## src/rtl/contador_gray_pkg.sv

```systemverilog
// Shared defaults and direction encoding for the parameterised Gray counter.
package contador_gray_pkg;

  localparam int unsigned CNT_WIDTH_DEF = 5;
  localparam int unsigned CNT_RESET_DEF = 0;

  localparam logic DIR_UP   = 1'b1;
  localparam logic DIR_DOWN = 1'b0;

endpackage : contador_gray_pkg

```

## src/rtl/bin2gray.sv

```systemverilog
// Combinational binary-to-reflected-Gray converter.
module bin2gray #(
  parameter int unsigned WIDTH = 5
) (
  input  logic [WIDTH-1:0] i_bin,
  output logic [WIDTH-1:0] o_gray_c
);

  assign o_gray_c = i_bin ^ (i_bin >> 1);

endmodule : bin2gray

```

## src/rtl/contador_gray_param.sv

```systemverilog
// Up/down counter with registered binary and Gray outputs plus wrap pulse.
// Optional synchronous load is compiled in with CONTADOR_GRAY_LOAD_EN.
module contador_gray_param
  import contador_gray_pkg::*;
#(
  parameter int unsigned WIDTH       = CNT_WIDTH_DEF,
  parameter int unsigned RESET_VALUE = CNT_RESET_DEF
) (
  input  logic             clk,
  input  logic             reset_L,
  input  logic             enable,
  input  logic             up_down,
  input  logic             load,
  input  logic [WIDTH-1:0] load_value,
  output logic [WIDTH-1:0] data_out,
  output logic [WIDTH-1:0] bin_out,
  output logic             tc
);

  localparam logic [WIDTH-1:0] RST_BIN  = WIDTH'(RESET_VALUE);
  localparam logic [WIDTH-1:0] RST_GRAY = RST_BIN ^ (RST_BIN >> 1);

  logic [WIDTH-1:0] r_bin;
  logic [WIDTH-1:0] r_gray;
  logic             r_tc;
  logic [WIDTH-1:0] w_bin_nxt;
  logic [WIDTH-1:0] w_gray_nxt;
  logic             w_tc_nxt;

  // Next count; a later load assignment overrides the enabled step.
  always_comb begin
    w_bin_nxt = r_bin;
    w_tc_nxt  = 1'b0;
    if (enable) begin
      if (up_down == DIR_UP) begin
        w_bin_nxt = r_bin + WIDTH'(1);
        w_tc_nxt  = (r_bin == '1);
      end else begin
        w_bin_nxt = r_bin - WIDTH'(1);
        w_tc_nxt  = (r_bin == '0);
      end
    end
`ifdef CONTADOR_GRAY_LOAD_EN
    if (load) begin
      w_bin_nxt = load_value;
      w_tc_nxt  = 1'b0;
    end
`endif
  end

`ifndef CONTADOR_GRAY_LOAD_EN
  logic w_unused_load;
  assign w_unused_load = ^{load, load_value};
`endif

  bin2gray #(
    .WIDTH (WIDTH)
  ) u_bin2gray (
    .i_bin    (w_bin_nxt),
    .o_gray_c (w_gray_nxt)
  );

  always_ff @(posedge clk or negedge reset_L) begin
    if (!reset_L) begin
      r_bin  <= RST_BIN;
      r_gray <= RST_GRAY;
      r_tc   <= 1'b0;
    end else begin
      r_bin  <= w_bin_nxt;
      r_gray <= w_gray_nxt;
      r_tc   <= w_tc_nxt;
    end
  end

  assign bin_out  = r_bin;
  assign data_out = r_gray;
  assign tc       = r_tc;

endmodule : contador_gray_param

```

## config.mk

```make
export PLATFORM = ihp-sg13g2
export DESIGN_NAME = contador_gray_param
export DESIGN_NICKNAME = d
export VERILOG_FILES = /design/src/rtl/contador_gray_pkg.sv /design/src/rtl/bin2gray.sv /design/src/rtl/contador_gray_param.sv
export SDC_FILE = /design/constraint.sdc
export NUM_CORES = 1
export LEC_CHECK = 0
export BUFFER_PORTS_ARGS = -buffer_cell sg13g2_buf_2
export CORE_AREA = 18 18 81 84
export DETAILED_ROUTE_END_ITERATION = 16
export DIE_AREA = 0 0 99 102
export PLACE_DENSITY = 0.43
export SYNTH_ARGS = -nofsm -noshare
export SYNTH_HDL_FRONTEND = slang
export SYNTH_HIERARCHICAL = 1
export SYNTH_SLANG_ARGS = --single-unit
```

## constraint.sdc

```tcl
create_clock -name clk -period 1.1 [get_ports clk]
set_input_delay 0.275 -clock clk [delete_from_list [all_inputs] [get_ports clk]]
set_output_delay 0.275 -clock clk [all_outputs]
set_load 0.005 [all_outputs]
```

## ihp-sg13g2_excerpts/config.mk

```make
# Some lines of ihp-sg13g2/config.mk
# A value set with ?= is a default, which the design's own settings replace.
export DONT_USE_CELLS += \
sg13g2_lgcp_1 \
sg13g2_sighold \
sg13g2_slgcp_1 \
sg13g2_dfrbp_2
export MIN_ROUTING_LAYER    ?= Metal2
export MAX_ROUTING_LAYER    ?= Metal5
```

## ihp-sg13g2_excerpts/tech.lef

```lef
# Some lines of ihp-sg13g2/lef/sg13g2_tech.lef
LAYER Metal1
  TYPE ROUTING ;
  DIRECTION HORIZONTAL ;
  PITCH 0.42 ;
  WIDTH 0.16 ;
END Metal1
LAYER Metal2
  TYPE ROUTING ;
  DIRECTION VERTICAL ;
  PITCH 0.48 ;
  WIDTH 0.20 ;
END Metal2
LAYER Metal3
  TYPE ROUTING ;
  DIRECTION HORIZONTAL ;
  PITCH 0.42 ;
  WIDTH 0.20 ;
END Metal3
LAYER Metal4
  TYPE ROUTING ;
  DIRECTION VERTICAL ;
  PITCH 0.48 ;
  WIDTH 0.20 ;
END Metal4
LAYER Metal5
  TYPE ROUTING ;
  DIRECTION HORIZONTAL ;
  PITCH 0.42 ;
  WIDTH 0.20 ;
END Metal5
# Some lines of ihp-sg13g2/lef/sg13g2_stdcell.lef
SITE CoreSite
  CLASS CORE ;
  SIZE 0.48 BY 3.78 ;
END CoreSite
```

## ihp-sg13g2_excerpts/setRC.tcl

```tcl
# Some lines of ihp-sg13g2/setRC.tcl
# kohm/um and pF/um, for estimates until the routed wires are extracted.
set_layer_rc -layer Metal2 -resistance 2.53519E-03 -capacitance 1.69121E-04
set_layer_rc -layer Metal3 -resistance 1.54329E-03 -capacitance 1.82832E-04
set_layer_rc -layer Metal4 -resistance 6.31424E-04 -capacitance 1.66454E-04
set_layer_rc -layer Metal5 -resistance 6.84051E-04 -capacitance 8.57431E-05
set_wire_rc -signal -resistance 2.07259E-03 -capacitance 1.73072E-04
set_wire_rc -clock -resistance 2.48603E-03 -capacitance 1.44812E-04
```

## ihp-sg13g2_excerpts/cells.lib

```liberty
/* Parts of the Liberty data used for synthesis and timing (excerpt, values as in the source). It
   holds, for a selection of cell families, the type with the most instances after synthesis. It
   also covers part of the worst setup path after layout. Delay tables are given for some arcs of
   that path, cut to the rows and columns near its slews and loads. Of an arc's conditions, only
   those that set its delay on the path are kept. The other tables are samples, cut to their first
   index points. Everything else is left out. */
/* ihp-sg13g2/lib/sg13g2_stdcell_typ_1p20V_25C.lib */
library (sg13g2_stdcell_typ_1p20V_25C) {
  delay_model : table_lookup;
  capacitive_load_unit (1,pf);
  leakage_power_unit : "1pW";
  time_unit : "1ns";
  voltage_unit : "1V";
  nom_temperature : 25;
  nom_voltage : 1.2;
  operating_conditions (sg13g2_stdcell_typ_1p20V_25C) {
    process : 1;
    temperature : 25;
    voltage : 1.2;
  }
  lu_table_template (TIMING_DELAY_7x7ds1) {
    variable_1 : input_net_transition;
    variable_2 : total_output_net_capacitance;
  }
  power_lut_template (passive_POWER_7x1ds1) {
    variable_1 : input_transition_time;
  }
  cell (sg13g2_a22oi_1) {
    area : 10.8486;
    cell_leakage_power : 138.865;
    pin (Y) {
      direction : "output";
      function : "!((A1*A2)+(B1*B2))";
    }
    pin (A1) {
      direction : "input";
      capacitance : 0.00310361;
    }
    pin (A2) {
      direction : "input";
      capacitance : 0.00309569;
    }
    pin (B1) {
      direction : "input";
      capacitance : 0.00303787;
    }
    pin (B2) {
      direction : "input";
      capacitance : 0.00301539;
    }
  }
  cell (sg13g2_and2_1) {
    area : 9.072;
    cell_leakage_power : 137.61;
    pin (X) {
      direction : "output";
      function : "(A*B)";
    }
    pin (A) {
      direction : "input";
      capacitance : 0.00254256;
    }
    pin (B) {
      direction : "input";
      capacitance : 0.00253612;
    }
  }
  cell (sg13g2_and4_1) {
    area : 14.5152;
    pin (X) {
      direction : "output";
      function : "(A*B*C*D)";
      timing () {
        related_pin : "C";
        timing_sense : positive_unate;
        timing_type : combinational;
        cell_rise (TIMING_DELAY_7x7ds1) {
          index_1 ("0.0966, 0.174, 0.3294");
          index_2 ("0.001, 0.0234");
          values ( \
            "0.163985, 0.247489", \
            "0.185561, 0.270213", \
            "0.219531, 0.307341" \
          );
        }
      }
    }
    pin (A) {
      direction : "input";
      capacitance : 0.00236977;
    }
    pin (B) {
      direction : "input";
      capacitance : 0.00249579;
    }
    pin (C) {
      direction : "input";
      capacitance : 0.00249119;
    }
    pin (D) {
      direction : "input";
      capacitance : 0.00249915;
    }
  }
  cell (sg13g2_dfrbpq_1) {
    area : 48.9888;
    cell_leakage_power : 510.516;
    pin (Q) {
      direction : "output";
      function : "IQ";
      timing () {
        related_pin : "CLK";
        timing_sense : non_unate;
        timing_type : rising_edge;
        cell_rise (TIMING_DELAY_7x7ds1) {
          index_1 ("0.0186, 0.0966, 0.174");
          index_2 ("0.0234, 0.039, 0.0648");
          values ( \
            "0.221556, 0.264872, 0.336742", \
            "0.259702, 0.303134, 0.374646", \
            "0.28525, 0.328671, 0.400172" \
          );
        }
      }
    }
    pin (CLK) {
      direction : "input";
      capacitance : 0.00276968;
      internal_power () {
        rise_power (passive_POWER_7x1ds1) {
          index_1 ("0.0186, 0.0966, 0.174");
          values ( \
            "0.0110468, 0.0106605, 0.0106869" \
          );
        }
      }
    }
    pin (D) {
      direction : "input";
      capacitance : 0.00141962;
    }
    pin (RESET_B) {
      direction : "input";
      capacitance : 0.00508666;
    }
    ff (IQ,IQN) {
      clear : "RESET_B'";
      clocked_on : "CLK";
      next_state : "D";
    }
  }
  cell (sg13g2_nor2b_1) {
    area : 9.072;
    cell_leakage_power : 130.258;
    pin (Y) {
      direction : "output";
      function : "!(A+!B_N)";
    }
    pin (A) {
      direction : "input";
      capacitance : 0.00292348;
    }
    pin (B_N) {
      direction : "input";
      capacitance : 0.00226593;
    }
  }
  cell (sg13g2_o21ai_1) {
    area : 9.072;
    pin (Y) {
      direction : "output";
      function : "!((A1+A2)*B1)";
      timing () {
        related_pin : "A2";
        timing_sense : negative_unate;
        timing_type : combinational;
        cell_fall (TIMING_DELAY_7x7ds1) {
          index_1 ("0.0186, 0.0966, 0.174");
          index_2 ("0.001, 0.0234, 0.039");
          values ( \
            "0.0393224, 0.133673, 0.19786", \
            "0.0625656, 0.168741, 0.233757", \
            "0.0752713, 0.197652, 0.26575" \
          );
        }
      }
    }
    pin (A1) {
      direction : "input";
      capacitance : 0.00337155;
    }
    pin (A2) {
      direction : "input";
      capacitance : 0.0033406;
    }
    pin (B1) {
      direction : "input";
      capacitance : 0.00320963;
    }
  }
  cell (sg13g2_xnor2_1) {
    area : 14.5152;
    cell_leakage_power : 194.767;
    pin (Y) {
      direction : "output";
      function : "!(A^B)";
      timing () {
        related_pin : "B";
        timing_sense : non_unate;
        timing_type : combinational;
        cell_rise (TIMING_DELAY_7x7ds1) {
          index_1 ("0.0186, 0.0966, 0.174");
          index_2 ("0.001, 0.0234");
          values ( \
            "0.04714, 0.18021", \
            "0.0754391, 0.216223", \
            "0.0931871, 0.250497" \
          );
        }
      }
    }
    pin (A) {
      direction : "input";
      capacitance : 0.00562179;
    }
    pin (B) {
      direction : "input";
      capacitance : 0.00508831;
    }
  }
  cell (sg13g2_xor2_1) {
    area : 14.5152;
    pin (X) {
      direction : "output";
      function : "(A^B)";
      timing () {
        related_pin : "A";
        timing_sense : positive_unate;
        timing_type : combinational;
        when : "!B";
        cell_rise (TIMING_DELAY_7x7ds1) {
          index_1 ("0.0966, 0.174");
          index_2 ("0.001, 0.0234");
          values ( \
            "0.108702, 0.241829", \
            "0.133612, 0.266107" \
          );
        }
      }
    }
    pin (A) {
      direction : "input";
      capacitance : 0.00574527;
    }
    pin (B) {
      direction : "input";
      capacitance : 0.00513561;
    }
  }
}
```

---- Word level (Yosys, flattened, before mapping) ----
Cells that the tools add are included.
word-level totals
  word-level logic and storage cells ...... 12
  input port bits ......................... 10
  register bits ........................... 11
  output and inout bits ................... 11
operators by class
  bitwise operators ....................... 1
  mux-type cells .......................... 4
  add/sub/neg operators ................... 2
  reductions and logical operators ........ 1
  equal/unequal tests ..................... 1
operators with widths
  kind                 count
  $mux 5               2
  $add 5x1->5 const B  1
  $eq 5x5->1 const B   1
  $logic_not 5->1      1
  $sub 5x1->5 const B  1
  $xor 5x4->5          1
  $mux 1               2

---- Longest topological paths before layout ----
  depth in word-level cells ............... 4
  depth in mapped cells ................... 4
  mapped depth without buffers ............ 4

---- Hierarchy ----
The synthesis kept the hierarchy.
modules (own cells, without submodules)
  module               cells an instance  area each (um2)  instances  seq. area each (um2)
  contador_gray_param  31                 774.7            1          538.9
  bin2gray             5                  65.3             1          0.0

---- Worst setup path after synthesis ----
No wires, ideal clock.
  kind .................................... input-to-reg
  start point ............................. input port up_down
  end point ............................... register r_gray[3] (netlist: data_out[3])
  path buffers ............................ 0
  required time ........................... 0.974 ns
  stages on the path ...................... 4
  setup slack ............................. 0.185 ns
  setup time .............................. 0.126 ns
  arrival time ............................ 0.790 ns
  cells stage by stage .................... nor4_2 -> o21ai_1 -> xnor2_1 -> xor2_1
on the way
  word-level cells in the longest chain between the ends .. 3
RTL lines
  element                  line                       RTL
  from (decl)              contador_gray_param.sv:12  input logic up_down,
  $mux 5                   contador_gray_param.sv:35  if (up_down == DIR_UP) begin
  $mux 5                   contador_gray_param.sv:34  if (enable) begin
  named net w_bin_nxt[3]   contador_gray_param.sv:26  logic [WIDTH-1:0] w_bin_nxt;
  $xor 5x4->5              bin2gray.sv:9              assign o_gray_c = i_bin ^ (i_bin >> 1);
  named net w_gray_nxt[3]  contador_gray_param.sv:27  logic [WIDTH-1:0] w_gray_nxt;
  to (signal assigned)     contador_gray_param.sv:70  r_gray <= w_gray_nxt;
  to (decl)                contador_gray_param.sv:24  logic [WIDTH-1:0] r_gray;
The timed path passes the listed nets, and every way through them passes these cells.

---- Final worst setup path ----
  start point ............................. register r_bin[1] (netlist: bin_out[1])
  end point ............................... register r_gray[3] (netlist: data_out[3])
on the way
  word-level cells in the longest chain between the ends .. 4
  elaborated cells on any way between the ends .. 5
  classes of those cells .................. 2 x add/sub; 2 x mux; 1 x bitwise
RTL lines
  element                                     line                                                  RTL
  from (decl)                                 contador_gray_param.sv:23                             logic [WIDTH-1:0] r_bin;
  from (signal assigned)                      contador_gray_param.sv:69                             r_bin <= w_bin_nxt;
  $sub 5x1->5 or $add 5x1->5 (tied branches)  contador_gray_param.sv:39, contador_gray_param.sv:36
  $mux 5 *                                    contador_gray_param.sv:35
  $mux 5 *                                    contador_gray_param.sv:34
  named net w_bin_nxt[3]                      contador_gray_param.sv:26
  $xor 5x4->5 *                               bin2gray.sv:9
  named net w_gray_nxt[3]                     contador_gray_param.sv:27
The timed path passes the listed nets; every way through them passes the cells marked *.

---- Cells and area after synthesis, for the excerpt's cell types ----
cells by type
  cell             count  area (um2)
  dfrbpq_1         11     538.9
  xnor2_1          5      72.6
  xor2_1           5      72.6
  a22oi_1          2      21.7
  and2_1           2      18.1
  nor2b_1          2      18.1
  o21ai_1          2      18.1
  and4_1           1      14.5
  other types (6)  6      65.3
  total            36     840.0

---- Slew, load and delay along the final worst setup path ----
Loads are pin plus wire capacitance. Wire resistance can move a delay away from a plain table lookup.
launch
  kind .................................... reg-to-reg
  clock arrival at the launching flip-flop .. 0.1573 ns
arcs
  cell      timing arc  transitions   input wire delay (ns)  input slew (ns)  fanout  load (pF)  arc delay (ns)
  dfrbpq_1  CLK -> Q    rise -> rise  0.0000                 0.0580           6       0.0288     0.2557
  and4_1    C -> X      rise -> rise  0.0004                 0.1227           3       0.0155     0.2256
  o21ai_1   A2 -> Y     rise -> fall  0.0003                 0.0861           1       0.0061     0.0831
  xnor2_1   B -> Y      fall -> rise  0.0000                 0.0698           3       0.0148     0.1508
  xor2_1    A -> X      rise -> rise  0.0001                 0.1526           1       0.0030     0.1385
end of the path
  arrival time ............................ 1.0120 ns
  required time ........................... 1.1393 ns
  setup slack ............................. 0.1274 ns

==> metrics.txt <==
status finished clean; Synth top area share 64.2%; Post-Place Cells 54; Max Cap Viol 0; Die Ht 102 um; Area contributors post-synth dfrbpq_1 64%, xnor2_1 8.6%, xor2_1 8.6%; LEAKAGE 191 nW; final wirelength 1250 um; via count 307; CTS tree done; post-layout min period 0.973 ns; Post-Syn Nets 46; Post-DP HPWL 1030 um; antenna-violating nets left 0; headroom to the max-slew limit 93.1%; die area 10100 um2; drt wl/cell 21.5 um; gr ovfl total 0; Fin Hold WS 0.300 ns; kind of start point of the critical path flip-flop; pin slew with the least headroom to its limit 0.174 ns; vias in the first global route 331; crit end category flip-flop; largest net degree at the start of global routing 9; Final period util 88.4%; max-fanout violation count 0; Max IR drop VDD 0.960 mV; port bufs 14; Final #Nets 69; Seq. cell area 539 um2; TritonCTS buffer count 3; Sink Count 11; fmax 1030 MHz; YS warnings 4; fin cells 58; ratio of cells with drive above 1 in the final layout 32.8%; synthesized cell area 840 um2; Crit Path Class reg -> reg; Max clock buf depth 2; unrepaired setup endpoints after global routing false; crit-path max FO 6; Placement Cell Area 998 um2; final hold vios 0; Design Area, Final 1030 um2; commonest cells after routing, fill and taps aside 18 x buf_2, 11 x dfrbpq_1, 5 x xnor2_1, 5 x xor2_1, 4 x buf_1; clock transition at the registers of the reported paths 0.06 ns; cell area power density 1430 nW/um2; WP data arrival 1.01 ns; Syn Area/Cell 23.3 um2; htree depth 1; Multi-input gate area 294 um2; # setup viols final 0; postcts setup bufs 0; 1st-iter DRT viols 8; CTS resizes 0; core area 4010 um2; HP Class in -> async; Distinct cells, synth 14; Via density 5.29; GRT Resource Usage Total 1.94%; setup TNS 0 ns; ANT cells 0; most common cell after layout, fill and taps aside buf_2; Mapped Cells 36; Yosys reg bits 11; Rows 17; filler instances 273; Slew Viols, Final 0; Tap Count 0; Initial Util 21.0%; First-pass DRT Iterations 3; sequential share of the synthesized area 64.2%; largest area contributor in the netlist dfrbpq_1; worst path required time 1.14 ns; initial antenna violation count 0; CTS Hold Buffers Added 0; DRC Markers 0; gpl congestion 0.436; clock latency at the later pin of the worst-skew pair 0.16 ns; Die Wd 99 um; Syn-to-layout area delta 22.7%; Root Driver buf_2; first-pass GRT wire length 2050 um; io pins 21; clock skew 0.00269 ns
metal layers:
metal   GRT usage (%)  up-vias  wire length (um)
Metal5              0        -                 0
Metal2           5.41      134               732
Metal3           2.64        0               512
Metal4              0        0                 0
Metal1              -      173                 -
area by class of cell:
class	count	share of cell area (%)
clock inverter	1	0.528
multi-input combinational	24	28.5
clock buffer	3	2.64
timing repair buffer	19	16.0
sequential	11	52.3
logic make-up after synthesis:
kind of cell    count (synthesis)  share of synthesized area [%]
flops                          11                           64.2
xor+xnor                       10                           17.3
simple gates                   10                           13.0
compound gates                  4                           4.74
buf+inv                         1                          0.864
Yosys cell counts:
master and instances:
xnor2_1 5, nor4_2 1, dfrbpq_1 11, o21ai_1 2, and4_1 1, nor3_1 1
nor2_1 1, nor2b_1 2, buf_1 1, xor2_1 5, nand2_1 1, and3_1 1
and2_1 2, a22oi_1 2
state kept, by name, summed over array words and instances, names as in the netlist:
name and cells:
bin_out 5, data_out 5, tc 1
path summary, 6_finish.rpt:
kind / from / end / slack, ns / depth (start not counted)
worst max-delay path: bin_out[1] / data_out[3] / 0.13 / 4
worst min-delay path: reset_L / bin_out[4] / 0.30 / 1
worst max register to register: bin_out[1] / data_out[3] / 0.13 / 4
worst min register to register: bin_out[2] / bin_out[2] / 0.41 / 1
max in group asynchronous: reset_L / data_out[0] / 0.61 / 2
min in group clk: enable / tc / 0.31 / 2
metrics by stage:
stage          worst slack, ns  total power, mW  util [%]
2_1_floorplan            0.185             1.15         -
3_3_place_gp            0.0243             1.36      24.9
3_5_place_dp          -0.00993             1.36      24.9
4_1_cts                  0.116             1.49      25.7
5_1_grt                 0.0327             1.57      25.7
6_report                 0.127             1.48      25.7
worst max-delay path, stage by stage, from the launching register on:
cell	delay [ns]
dfrbpq_1	0.26
and4_1	0.23
o21ai_1	0.08
xnor2_1	0.15
xor2_1	0.14
power by group:
part	switching (mW)	total, mW	internal (mW)
Combinational	0.181	0.428	0.247
Clock	0.0771	0.134	0.0571
Sequential	0.0904	0.914	0.824
Note: power is estimated with default switching activity, not from simulation.
